--- src/rtl/serial_paralelo_rx.sv ---
// Serial-to-parallel PHY receiver: MSB-first bit stream on clk_32f,
// byte alignment on the idle/comma character, parallel byte out with valid strobe.
module serial_paralelo_rx #(
    parameter int unsigned BC_COUNT  = 4,
    parameter logic [7:0]  IDLE_CHAR = 8'hBC
) (
    input  logic       clk_32f,
    input  logic       reset,
    input  logic       data_in,
    output logic [7:0] data_out,
    output logic       valid_out,
    output logic       active
);

    typedef enum logic [1:0] {
        SEARCH,
        ALIGN,
        ACTIVE
    } state_t;

    localparam logic [3:0] BC_LAST = 4'(BC_COUNT - 1);

    state_t     state;
    state_t     state_nx;
    logic [7:0] sr;
    logic [2:0] bit_cnt;
    logic [2:0] bit_cnt_nx;
    logic [3:0] bc_cnt;
    logic [3:0] bc_cnt_nx;
    logic [7:0] data_nx;
    logic       valid_nx;
    logic       is_idle;
    logic       boundary;

    assign is_idle  = (sr == IDLE_CHAR);
    assign boundary = (bit_cnt == 3'd0);

    // Alignment FSM: next state, counters and output byte selection
    always_comb begin
        state_nx   = state;
        bit_cnt_nx = bit_cnt + 3'd1;
        bc_cnt_nx  = bc_cnt;
        data_nx    = data_out;
        valid_nx   = 1'b0;
        unique case (state)
            SEARCH: begin
                bit_cnt_nx = 3'd0;
                bc_cnt_nx  = 4'd0;
                if (is_idle) begin
                    bit_cnt_nx = 3'd1;
                    bc_cnt_nx  = 4'd1;
                    if (BC_COUNT == 1) begin
                        state_nx = ACTIVE;
                    end else begin
                        state_nx = ALIGN;
                    end
                end
            end
            ALIGN: begin
                if (boundary) begin
                    if (is_idle && bc_cnt == BC_LAST) begin
                        state_nx = ACTIVE;
                    end else if (is_idle) begin
                        bc_cnt_nx = bc_cnt + 4'd1;
                    end else begin
                        state_nx   = SEARCH;
                        bc_cnt_nx  = 4'd0;
                        bit_cnt_nx = 3'd0;
                    end
                end
            end
            ACTIVE: begin
                if (boundary && !is_idle) begin
                    data_nx  = sr;
                    valid_nx = 1'b1;
                end
            end
            default: begin
                state_nx   = SEARCH;
                bit_cnt_nx = 3'd0;
                bc_cnt_nx  = 4'd0;
            end
        endcase
    end

    // Shift register, FSM state and registered outputs
    always_ff @(posedge clk_32f or posedge reset) begin
        if (reset) begin
            sr        <= 8'h00;
            bit_cnt   <= 3'd0;
            bc_cnt    <= 4'd0;
            state     <= SEARCH;
            data_out  <= 8'h00;
            valid_out <= 1'b0;
            active    <= 1'b0;
        end else begin
            sr        <= {sr[6:0], data_in};
            bit_cnt   <= bit_cnt_nx;
            bc_cnt    <= bc_cnt_nx;
            state     <= state_nx;
            data_out  <= data_nx;
            valid_out <= valid_nx;
            active    <= (state_nx == ACTIVE);
        end
    end

endmodule

--- config.mk ---
export PLATFORM = asap7
export DESIGN_NAME = serial_paralelo_rx
export DESIGN_NICKNAME = d
export VERILOG_FILES = /design/src/rtl/serial_paralelo_rx.sv
export SDC_FILE = /design/constraint.sdc
export NUM_CORES = 1
export LEC_CHECK = 0
export BUFFER_PORTS_ARGS = -buffer_cell BUFx4_ASAP7_75t_R
export CAP_MARGIN = 20
export CORE_UTILIZATION = 30
export CORNER = BC
export DETAILED_ROUTE_END_ITERATION = 10
export HOLD_SLACK_MARGIN = 8.0
export SKIP_LAST_GASP = 1
export SYNTH_ARGS = -nofsm -noshare
export SYNTH_HDL_FRONTEND = slang
export SYNTH_SLANG_ARGS = --single-unit
export TNS_END_PERCENT = 30
--- constraint.sdc ---
# times in ps, capacitances in fF
create_clock -name clk_32f -period 192 [get_ports clk_32f]
set_input_delay 19.2 -clock clk_32f [delete_from_list [all_inputs] [get_ports clk_32f]]
set_output_delay 19.2 -clock clk_32f [all_outputs]
set_load 0.5 [all_outputs]
==> results of run 1 <==
-- layer usage --
layer,wire [microns],GRT usage [%]
M6,0,0
M4,21,1.10
M3,154,8.38
M2,120,8.66
M7,0,0
M5,7,1.10
-- through the flow --
stage,std cells,hold slack (ps),power (mW)
after floorplan,144,9.23,0.147
after global placement,218,25.5,0.150
after detailed placement,218,25.5,0.151
after CTS,226,15.8,0.239
after global routing,226,16.6,0.244
final,226,15.6,0.235
-- timing repair --
item                                    4_1_cts  5_1_grt
hold buffers                                  4        0
endpoints found under the setup margin        0        0
endpoints found under the hold margin        27        0
setup buffers                                 0        0
-- synthesized netlist by cell type --
master,n
AOI21x1,1
OR5x1,2
OAI21x1,1
NOR2x1,5
OA211x2,1
OA21x2,10
AND5x1,2
AND5x2,1
AO32x1,1
NAND3x1,1
NAND2x1,1
AND3x1,4
AND2x2,8
OR4x1,1
AO221x1,4
TIEHIx1,1
NAND2x2,1
BUFx6f,1
DFFASRHQNx1,26
BUFx3,2
AO21x1,9
AND4x1,4
INVx1,24
OR2x2,3
XOR2x2,1
OR3x1,4
-- worst register-to-register path: stages (launching register included) --
cell,delay (ps)
DFFASRHQNx1,53
OR4x1,29
OR5x1,41
NAND2x2,21
OA21x2,21
-- final cells by class --
class                      count  area, sq um  area share [%]
clock buffer                   3        0.219           0.949
clock inverter                 1       0.0729           0.316
inverter                      24         1.05            4.55
multi-input combinational     65         6.78            29.4
sequential                    26         9.86            42.8
tap                           56         1.63            7.08
tie                           26         1.14            4.93
timing repair buffer          25         2.30            9.99
-- state kept, by name, indices dropped and copies added, names as in the netlist --
signal and cells:
bit_cnt 3, active 1, sr 8, data_out 8
state 1, bc_cnt 4, valid_out 1
-- kinds of logic after synthesis --
logic type,after synthesis,share of synthesized area (%)
buf+inv,27,7.59
simple gates,37,20.8
compound gates,27,15.8
other cells,1,0.242
flops,26,54.6
xor+xnor,1,0.889
-- power groups by stage --
stage	registers [mW]	clock network [mW]	logic [mW]
after floorplan	0.134	0	0.0125
after global placement	0.134	0	0.0161
after detailed placement	0.135	0	0.0162
after CTS	0.130	0.0903	0.0180
after global routing	0.131	0.0935	0.0194
final	0.130	0.0864	0.0181
-- how the worst min path moves through the flow --
stage                 start         to  slack [ps]  cells past startpoint
floorplan           data_in      sr[0]           9                      0
global placement    data_in      sr[0]          26                      1
detailed placement  data_in      sr[0]          25                      1
CTS                   reset  bc_cnt[2]          16                      4
global route        data_in      sr[0]          17                      4
finish                reset  bc_cnt[3]          16                      4
-- layout by cell type (no fill, tap or decap) --
master and instances:
DFFASRHQNx1 26, TIEHIx1 26, INVx1 24, BUFx4 12
OA21x2 10, AO21x1 9, BUFx3 9, AND2x2 8
BUFx2 7, NOR2x1 5, AO221x1 4, OR3x1 4
AND3x1 4, AND4x1 4, OR2x2 3, AND5x1 2
OR5x1 2, NAND3x1 1, AND5x2 1, NAND2x1 1
OR4x1 1, NAND2x2 1, AOI21x1 1, AO32x1 1
XOR2x2 1, OAI21x1 1, OA211x2 1, INVx3 1
==> summary.md, run 1 <==
| Metric | Value |
|---|---|
| Synthesis-to-finish area growth | `27.7%` |
| HPWL Detailed | `230 microns` |
| CP Capture Type | `flop` |
| Total net switching power | `0.0776 mW` |
| Avg WL per Cell | `1.35 microns` |
| Slowest CP cell | `DFFASRHQNx1` |
| Placer Congestion | `roughly 0.50` |
| First-pass GRT wire length | `506 microns` |
| Crit path max-delay family | `simple AND/OR/NAND/NOR gates` |
| CTS tree | `done` |
| R2R Setup Slk | `14 ps` |
| Worst Path Max Fanout | `9` |
| Max frequency | `around 5600 MHz` |
| Gate power share | `7.7%` |
| CTS clk-pin slew, worst paths | `33 ps` |
| Setup TNS | `0 ps` |
| Die area | `95.2 sq um` |
| CTS sink cnt | `26` |
| Post-CTS sizing | `0` |
| Worst path cell trace | `OR4x1 -> OR5x1 -> NAND2x2 -> OA21x2` |
| CTS root buf | `BUFx2` |
| Top-area cell type share of the netlist area | `between 50% and 60%` |
| #FFs+latches synth | `26` |
| Internal power | `~0.16 mW` |
| Vias in the first global route | `approximately 1,200` |
| CP bufs+invs | `0` |
| Reg2reg path depth | `4` |
| Fin Clk Skew | `roughly 4.2 ps` |
| Antenna Cells | `0` |
| Share of cells above drive strength 1 | `31.8%` |
| Startpoint types | `flop` |
| RR Endpoint | `data_out[2]` |
| H-Tree Depth | `1` |
| CP Data Arrival Time | `202 ps` |
| Synth unique cells | `26` |
| Sequential share of the synthesized area | `54.6%` |
| Setup WS pre-CTS | `21.0 ps` |
| Site Rows | `28` |
| Max cap viols | `0` |
| Drt via density | `5.54` |
| Ys Warns | `1` |
| Starting DRC count in detailed routing | `69` |
| Fillcell total | `307` |
| Nets | `roughly 170` |
| Syn avg cell area | `around 0.15 sq um` |
| Critical Path Source | `sr[3]` |
| Slew @ Worst Pin | `roughly 60 ps` |
| Cell Area, Synth | `18.1 sq um` |
| CP peak stage delay | `53 ps` |
| Starting density of the core | `30.9%` |
| Fin worst setup slack | `14.3 ps` |
| PortBufs | `12` |
| Die Height | `9.76 microns` |
| Final hold violations | `0` |
| Routed WL | `roughly 300 microns` |
| P_leak | `11.6 nW` |
| Period utilisation layout | `92.6%` |
| Dpl cell area | `22.5 sq um` |
| TritonRoute pass-1 iters | `3` |
| Sw frac | `~33%` |
| Post-layout util | `39.5%` |
| Worst R2R Start | `sr[3]` |
| Worst Setup EP | `data_out[2]` |
| RSZ-0062 raised after global routing | `no` |
| WP depth | `4` |
| Later-pin clock latency in the skew report | `37 ps` |
| Flop pwr share | `55.5%` |
| Slew margin rel. | `81.3%` |
| Worst hold path type | `in2async` |
| GR Util All Layers | `under 10%` |
| DRT antenna net count | `0` |
| Post-layout min period | `178 ps` |
| Gate Count Post-Synth | `119` |
| Synth area leader | `DFFASRHQNx1` |
| Die Width | `9.76 microns` |
| Final Cell Area | `between 20 and 25 sq um` |
| Io pins | `13` |
| Top post-synthesis cells by area | `DFFASRHQNx1 (55%), INVx1 (5.8%), OA21x2 (5.7%)` |
| Max Root-Sink Buffers | `2` |
| Max Slew Vio Count | `0` |
| Clock power frac | `between 30% and 40%` |
| Power Density | `10,200 nW/um^2` |
| Total CTS buffers | `3` |
| Vias | `~1,300` |
| CP Class | `reg2reg` |
| Worst vdd rail ir drop | `0.00327 V` |
| Residual DRC | `0` |
| Req. time, crit path | `approximately 220 ps` |
| Largest net degree at the start of global routing | `27` |
| GRT Residual Overflow | `0` |
| Final setup fails | `0` |
| Total core area | `58.4 sq um` |
| Status | `finished, final reports clean` |
Power figures use the tool's default switching activity.
==> run 2, diff against run 1 <==
--- a/config.mk
+++ b/config.mk
@@ -7,10 +7,11 @@
 export LEC_CHECK = 0
 export BUFFER_PORTS_ARGS = -buffer_cell BUFx4_ASAP7_75t_R
 export CAP_MARGIN = 20
-export CORE_UTILIZATION = 30
+export CORE_UTILIZATION = 58
 export CORNER = BC
 export DETAILED_ROUTE_END_ITERATION = 10
 export HOLD_SLACK_MARGIN = 8.0
+export PLACE_DENSITY = 0.8
 export SKIP_LAST_GASP = 1
 export SYNTH_ARGS = -nofsm -noshare
 export SYNTH_HDL_FRONTEND = slang
==> run 2 against run 1 <==
  * Sequential share of layout area increased by 0.91 points
  * Combinational power about the same
  * Design area decreased by 2.1%
  * Routed wire length unchanged
  * Clock-buffer cell count unchanged
  * Largest cell class unchanged
  * Clock power increased by 2.5%
  * Die area decreased by 40%
  * Cell count decreased by 7.1%
  * Worst hold slack got worse by 2.8 ps
==> summary.md, run 2 (synthesis gave the netlist of run 1 again) <==
| Metric | Value |
|---|---|
| First-pass GRT wire length | `507 microns (+0.20%)` |
| Dpl cell area | `21.9 sq um (-2.5%)` |
| TritonRoute pass-1 iters | `3 (unchanged)` |
| Total Power | `0.238 mW (+1.1%)` |
| GR Util All Layers | `6.86% (+2.9 points)` |
| Final hold violations | `0 (unchanged)` |
| Dpl cells | `201 (-7.8%)` |
| Residual DRC | `0 (unchanged)` |
| Slew @ Worst Pin | `56.2 ps (-3.76 ps)` |
| HPWL Detailed | `230 microns (+0.39%)` |
| Most frequent cells in the layout | `DFFASRHQNx1 (26), TIEHIx1 (26), INVx1 (24), BUFx4 (12), OA21x2 (10)` |
| Antenna Cells | `0 (unchanged)` |
| Slew margin rel. | `82.4% (+1.2 points)` |
| Final Cell Area | `22.6 sq um (-2.1%)` |
| Drt via density | `6.00 (+8.1%)` |
| Nets | `174 (unchanged)` |
| CTS sink cnt | `26 (unchanged)` |
| Routed WL | `304 microns (unchanged)` |
| Io pins | `13 (unchanged)` |
| Total CTS buffers | `3 (unchanged)` |
| Crit path max-delay family | `simple AND/OR/NAND/NOR gates` |
| CP Data Arrival Time | `203 ps (about the same)` |
| CTS clk-pin slew, worst paths | `32 ps (about the same)` |
| Non-filler cells, final | `210 (-7.1%)` |
| RSZ-0062 raised after global routing | `no` |
| Startpoint types | `flop` |
| Synthesis-to-finish area growth | `25.0%` |
| Worst hold path type | `in2async` |
| CP Capture Type | `flop` |
| Fillcell total | `152 (-50%)` |
| Worst Path Max Fanout | `9 (unchanged)` |
| Period utilisation layout | `92.2% (-0.39 points)` |
| H-Tree Depth | `1 (unchanged)` |
| Req. time, crit path | `218 ps (+2 ps)` |
| Max Root-Sink Buffers | `2 (unchanged)` |
| P_leak | `11.4 nW (-0.97%)` |
| Setup TNS | `0 ps (unchanged)` |
| GRT Residual Overflow | `0 (unchanged)` |
| Die Height | `7.58 microns (-22%)` |
| Slowest CP cell | `DFFASRHQNx1` |
| Reg2reg path depth | `4 (unchanged)` |
| Fin Clk Skew | `3.56 ps (-0.619 ps)` |
| CP peak stage delay | `54 ps (about the same)` |
| PortBufs | `12 (unchanged)` |
| CTS root buf | `BUFx2` |
| Die Width | `7.58 microns (-22%)` |
| Post-layout min period | `177 ps (-0.752 ps)` |
| Max cap viols | `0 (unchanged)` |
| Power Density | `10,500 nW/um^2 (+3.3%)` |
| Share of cells above drive strength 1 | `31.8% (unchanged)` |
| Max frequency | `5650 MHz (+0.42%)` |
| Max Slew Vio Count | `0 (unchanged)` |
| Starting density of the core | `60.7% (+30 points)` |
| CP Class | `reg2reg` |
| Final hold slack | `12.8 ps (-2.83 ps)` |
| Top Registers | `data_out: 8 flops, sr: 8 flops, bc_cnt: 4 flops` |
| CTS tree | `done` |
| Status | `finished, final reports clean` |
| Largest net degree at the start of global routing | `21 (-22%)` |
| Starting DRC count in detailed routing | `49 (-29%)` |
| Placer Congestion | `0.483 (-2.6%)` |
| Total core area | `29.7 sq um (-49%)` |
| Site Rows | `20 (-29%)` |
| Final setup fails | `0 (unchanged)` |
| Later-pin clock latency in the skew report | `38 ps (about the same)` |
| Vias in the first global route | `1,183 (+1.9%)` |
| Avg WL per Cell | `1.45 microns (+7.6%)` |
| WP depth | `4 (unchanged)` |
| Die area | `57.4 sq um (-40%)` |
| Worst path cell trace | `OR4x1 -> OR5x1 -> NAND2x2 -> OA21x2` |
| Vias | `1,259 (+0.48%)` |
| CP bufs+invs | `0 (unchanged)` |
| Worst vdd rail ir drop | `0.00769 V (+140%)` |
| DRT antenna net count | `0 (unchanged)` |
## run 2: layer usage
| layer | vias up | routed length (microns) | GRT usage (%) |
|---|---|---|---|
| M1 | 476 | - | - |
| M2 | 677 | 106 | 15.3 |
| M3 | 94 | 158 | 14.3 |
| M4 | 12 | 31 | 1.78 |
| M5 | 0 | 8 | 2.18 |
| M6 | 0 | 0 | 0 |
| M7 | - | 0 | 0 |
## run 2: stage by stage
stage / setup slack (ps) / utilization (%)
after floorplan: 20.5 / -
after global placement: 22.9 / 73.7
after detailed placement: 20.3 / 73.7
after CTS: 16.1 / 75.9
after global routing: 10.8 / 75.9
final: 15.0 / 75.9
## run 2: power by group
group	internal [mW]	total [mW]	switching [mW]
logic	0.00527	0.0184	0.0131
registers	0.128	0.130	0.00277
clock network	0.0246	0.0886	0.0640
total	0.158	0.238	0.0799
## run 2: worst reg2reg max path, stage delays in order, from the launching register on
cell and delay (ps):
DFFASRHQNx1 54, OR4x1 28, OR5x1 40, NAND2x2 22, OA21x2 22
## run 2: worst paths after layout
kind / start / to / slack, ps
max in group asynchronous: reset / bc_cnt[3] / 129
worst min register to register: sr[0] / sr[1] / 38
min in group clk_32f: data_in / sr[0] / 17
worst max-delay path: sr[7] / data_out[2] / 15
worst max register to register: sr[7] / data_out[2] / 15
worst min-delay path: reset / bit_cnt[2] / 13
## run 2: area by class of cell
type	instances	area, sq um	share of cell area, %
Sequential cell	26	9.86	43.7
Multi-Input combinational cell	65	6.78	30.0
Timing Repair Buffer	25	2.29	10.1
Tap cell	40	1.17	5.17
Tie cell	26	1.14	5.04
Inverter	24	1.05	4.65
Clock buffer	3	0.219	0.969
Clock inverter	1	0.0729	0.323
## run 2: repair_timing
item,CTS,global route
hold endpoints to repair,7,0
resized for setup,0,0
setup buffers,0,0
hold buffers,5,0
==> run 3, diff against run 2 <==
--- a/config.mk
+++ b/config.mk
@@ -7,7 +7,7 @@
 export LEC_CHECK = 0
 export BUFFER_PORTS_ARGS = -buffer_cell BUFx4_ASAP7_75t_R
 export CAP_MARGIN = 20
-export CORE_UTILIZATION = 58
+export CORE_UTILIZATION = 52
 export CORNER = BC
 export DETAILED_ROUTE_END_ITERATION = 10
 export HOLD_SLACK_MARGIN = 8.0
==> constraint.sdc (replaced) <==
# times in ps, capacitances in fF
create_clock -name clk_32f -period 150 [get_ports clk_32f]
set_input_delay 15 -clock clk_32f [delete_from_list [all_inputs] [get_ports clk_32f]]
set_output_delay 15 -clock clk_32f [all_outputs]
set_load 0.5 [all_outputs]
==> run 3 against run 2 <==
  * The run now ends with negative setup slack unresolved
  * Cell count up 9.0%
  * Critical path type unchanged
  * Register-to-register slack worse by 32 ps
  * Fmax up 6.0%
  * Worst hold slack worse by 0.41 ps
  * Die area up 8.4%
  * Core utilization down 2.2 points
  * Critical path depth unchanged
  * Total power up 39%
  * Clock skew down 0.11 ps
==> summary.md, run 3 (synthesis gave the netlist of run 1 again) <==
| Metric | Value |
|---|---|
| Status | `finished with violations` |
| Violations in the final reports | `negative setup slack` |
| Worst hold path type | `in2async` |
| Largest net degree at the start of global routing | `27 (+29%)` |
| Worst vdd rail ir drop | `0.00990 V (+29%)` |
| Slew margin rel. | `82.2% (-0.28 points)` |
| Power Density | `13,500 nW/um^2 (+28%)` |
| CP bufs+invs | `0 (unchanged)` |
| CTS tree | `done` |
| Total core area | `33.1 sq um (+11%)` |
| M3 Wirelength | `172 microns (+8.9%)` |
| RSZ-0062 raised after global routing | `yes` |
| Startpoint types | `flop` |
| Final hold violations | `0 (unchanged)` |
| Multi-input gate area | `6.79 sq um (+0.22%)` |
| TritonRoute pass-1 iters | `4 (+1)` |
| Site Rows | `21 (+5.0%)` |
| Non-filler cells, final | `229 (+9.0%)` |
| Dpl cells | `220 (+9.5%)` |
| CP Class | `reg2reg` |
| Wl on M2 | `116 microns (+9.4%)` |
| CP peak stage delay | `52 ps (about the same)` |
| Fin worst setup slack | `-17.0 ps (-32.0 ps)` |
| Fin Clk Skew | `3.44 ps (-0.114 ps)` |
| Die Height | `7.89 microns (+4.1%)` |
| Final hold slack | `12.4 ps (-0.406 ps)` |
| HPWL Detailed | `254 microns (+10%)` |
| CTS clk-pin slew, worst paths | `31 ps (about the same)` |
| First-pass GRT wire length | `557 microns (+9.9%)` |
| Storage element area | `9.86 sq um (unchanged)` |
| P_leak | `13.6 nW (+19%)` |
| Share of cells above drive strength 1 | `38.5% (+6.7 points)` |
| Slew @ Worst Pin | `57.1 ps (+0.897 ps)` |
| Die Width | `7.89 microns (+4.1%)` |
| PortBufs | `12 (unchanged)` |
| Crit path max-delay family | `simple AND/OR/NAND/NOR gates` |
| Max frequency | `5990 MHz (+6.0%)` |
| Nets | `191 (+9.8%)` |
| Max cap viols | `0 (unchanged)` |
| Routed WL | `325 microns (+6.9%)` |
| CTS sink cnt | `26 (unchanged)` |
| Top Registers | `data_out: 8 flops, sr: 8 flops, bc_cnt: 4 flops` |
| Fillcell total | `176 (+16%)` |
| Most frequent cells in the layout | `DFFASRHQNx1 (26), TIEHIx1 (26), INVx1 (24), BUFx3 (24), BUFx4 (12)` |
| Post-layout min period | `167 ps (-10.0 ps)` |
| CTS root buf | `BUFx2` |
| Starting DRC count in detailed routing | `33 (-33%)` |
| Period utilisation layout | `111% (+19 points)` |
| CP Data Arrival Time | `192 ps (-11 ps)` |
| Vias | `1,340 (+6.4%)` |
| H-Tree Depth | `1 (unchanged)` |
| Antenna Cells | `0 (unchanged)` |
| Max Slew Vio Count | `0 (unchanged)` |
| Later-pin clock latency in the skew report | `37 ps (about the same)` |
| DR WL M4 | `31 microns (unchanged)` |
| Die area | `62.3 sq um (+8.4%)` |
| Vias in the first global route | `1,271 (+7.4%)` |
| Synthesis-to-finish area growth | `35.0%` |
| Starting density of the core | `54.6% (-6.1 points)` |
| Total CTS buffers | `3 (unchanged)` |
| Worst path cell trace | `OR4x1 -> OR5x1 -> NAND2x2 -> OA21x2` |
| Avg WL per Cell | `1.42 microns (-2.0%)` |
| Drt via density | `5.85 (-2.4%)` |
| Max Root-Sink Buffers | `2 (unchanged)` |
| GR Util All Layers | `7.11% (+0.25 points)` |
| GRT Residual Overflow | `0 (unchanged)` |
| Placer Congestion | `0.484 (+0.17%)` |
| Final setup fails | `14 (+14)` |
| Io pins | `13 (unchanged)` |
| Req. time, crit path | `175 ps (-43 ps)` |
| Residual DRC | `0 (unchanged)` |
| CP Capture Type | `flop` |
| Setup WS pre-CTS | `-13.3 ps (-33.6 ps)` |
| DRT antenna net count | `0 (unchanged)` |
| Slowest CP cell | `DFFASRHQNx1` |
| Worst Path Max Fanout | `9 (unchanged)` |
-- run 3: cell count changes in the layout (fill, tap and decap cells not counted), sizes merged --
cell / before / now
BUF: 28 / 46
INV: 25 / 24
-- run 3: layer usage --
| layer | up-vias | part of all wire [%] | track usage (%) |
|---|---|---|---|
| M4 | 12 | 9.5 | 1.81 |
| M3 | 78 | 53 | 15.5 |
| M7 | - | 0 | 0 |
| M6 | 0 | 0 | 0 |
| M5 | 0 | 0.92 | 1.30 |
| M2 | 740 | 36 | 16.0 |
| M1 | 510 | - | - |
-- run 3: timing repair --
| action | 4_1_cts | 5_1_grt |
|---|---|---|
| setup buffers | 1 | 0 |
| hold endpoints to repair | 27 | 0 |
| endpoints found under the setup margin | 14 | 16 |
| gates cloned | 0 | 0 |
| pin swaps | 6 | 0 |
| resized for setup | 1 | 0 |
| hold buffers | 4 | 0 |
-- run 3: per-stage QoR --
step           TNS [ps]  utilization, %  power [mW]  instance area (sq um)
2_1_floorplan      -143               -       0.188                   19.1
3_3_place_gp       -123            71.3       0.196                   23.6
3_5_place_dp       -141            71.3       0.196                   23.6
4_1_cts            -182            73.7       0.330                   24.4
5_1_grt            -245            73.7       0.337                   24.4
6_report           -192            73.7       0.329                   24.4
-- run 3: path summary, 6_finish.rpt --
path	start	end	slack (ps)	cells past startpoint
hold reg to reg	data_out[7]	data_out[7]	42	1
hold / removal	reset	bc_cnt[3]	12	4
max in group asynchronous	reset	sr[5]	121	4
min in group clk_32f	data_in	sr[0]	15	4
setup reg to reg	sr[7]	data_out[3]	-17	4
setup / recovery	sr[7]	data_out[3]	-17	4
-- run 3: area by class of cell --
type                            instances  share of cell area (%)
Sequential cell                        26                    40.5
Multi-Input combinational cell         65                    27.9
Timing Repair Buffer                   42                    16.0
Tap cell                               42                    5.03
Tie cell                               26                    4.67
Inverter                               24                    4.31
Clock buffer                            4                    1.62
-- run 3: worst register-to-register path, stage delays in order, from the launching register on --
cell and delay (ps):
DFFASRHQNx1 52, OR4x1 29, OR5x1 34, NAND2x2 20, OA21x2 20
-- run 3: report_power, final --
part	internal [mW]	switching (mW)	leakage [nW]
Sequential	0.163	0.00355	2.74
Clock	0.0575	0.0770	0.283
Combinational	0.00978	0.0178	10.6
Total	0.231	0.0983	13.6
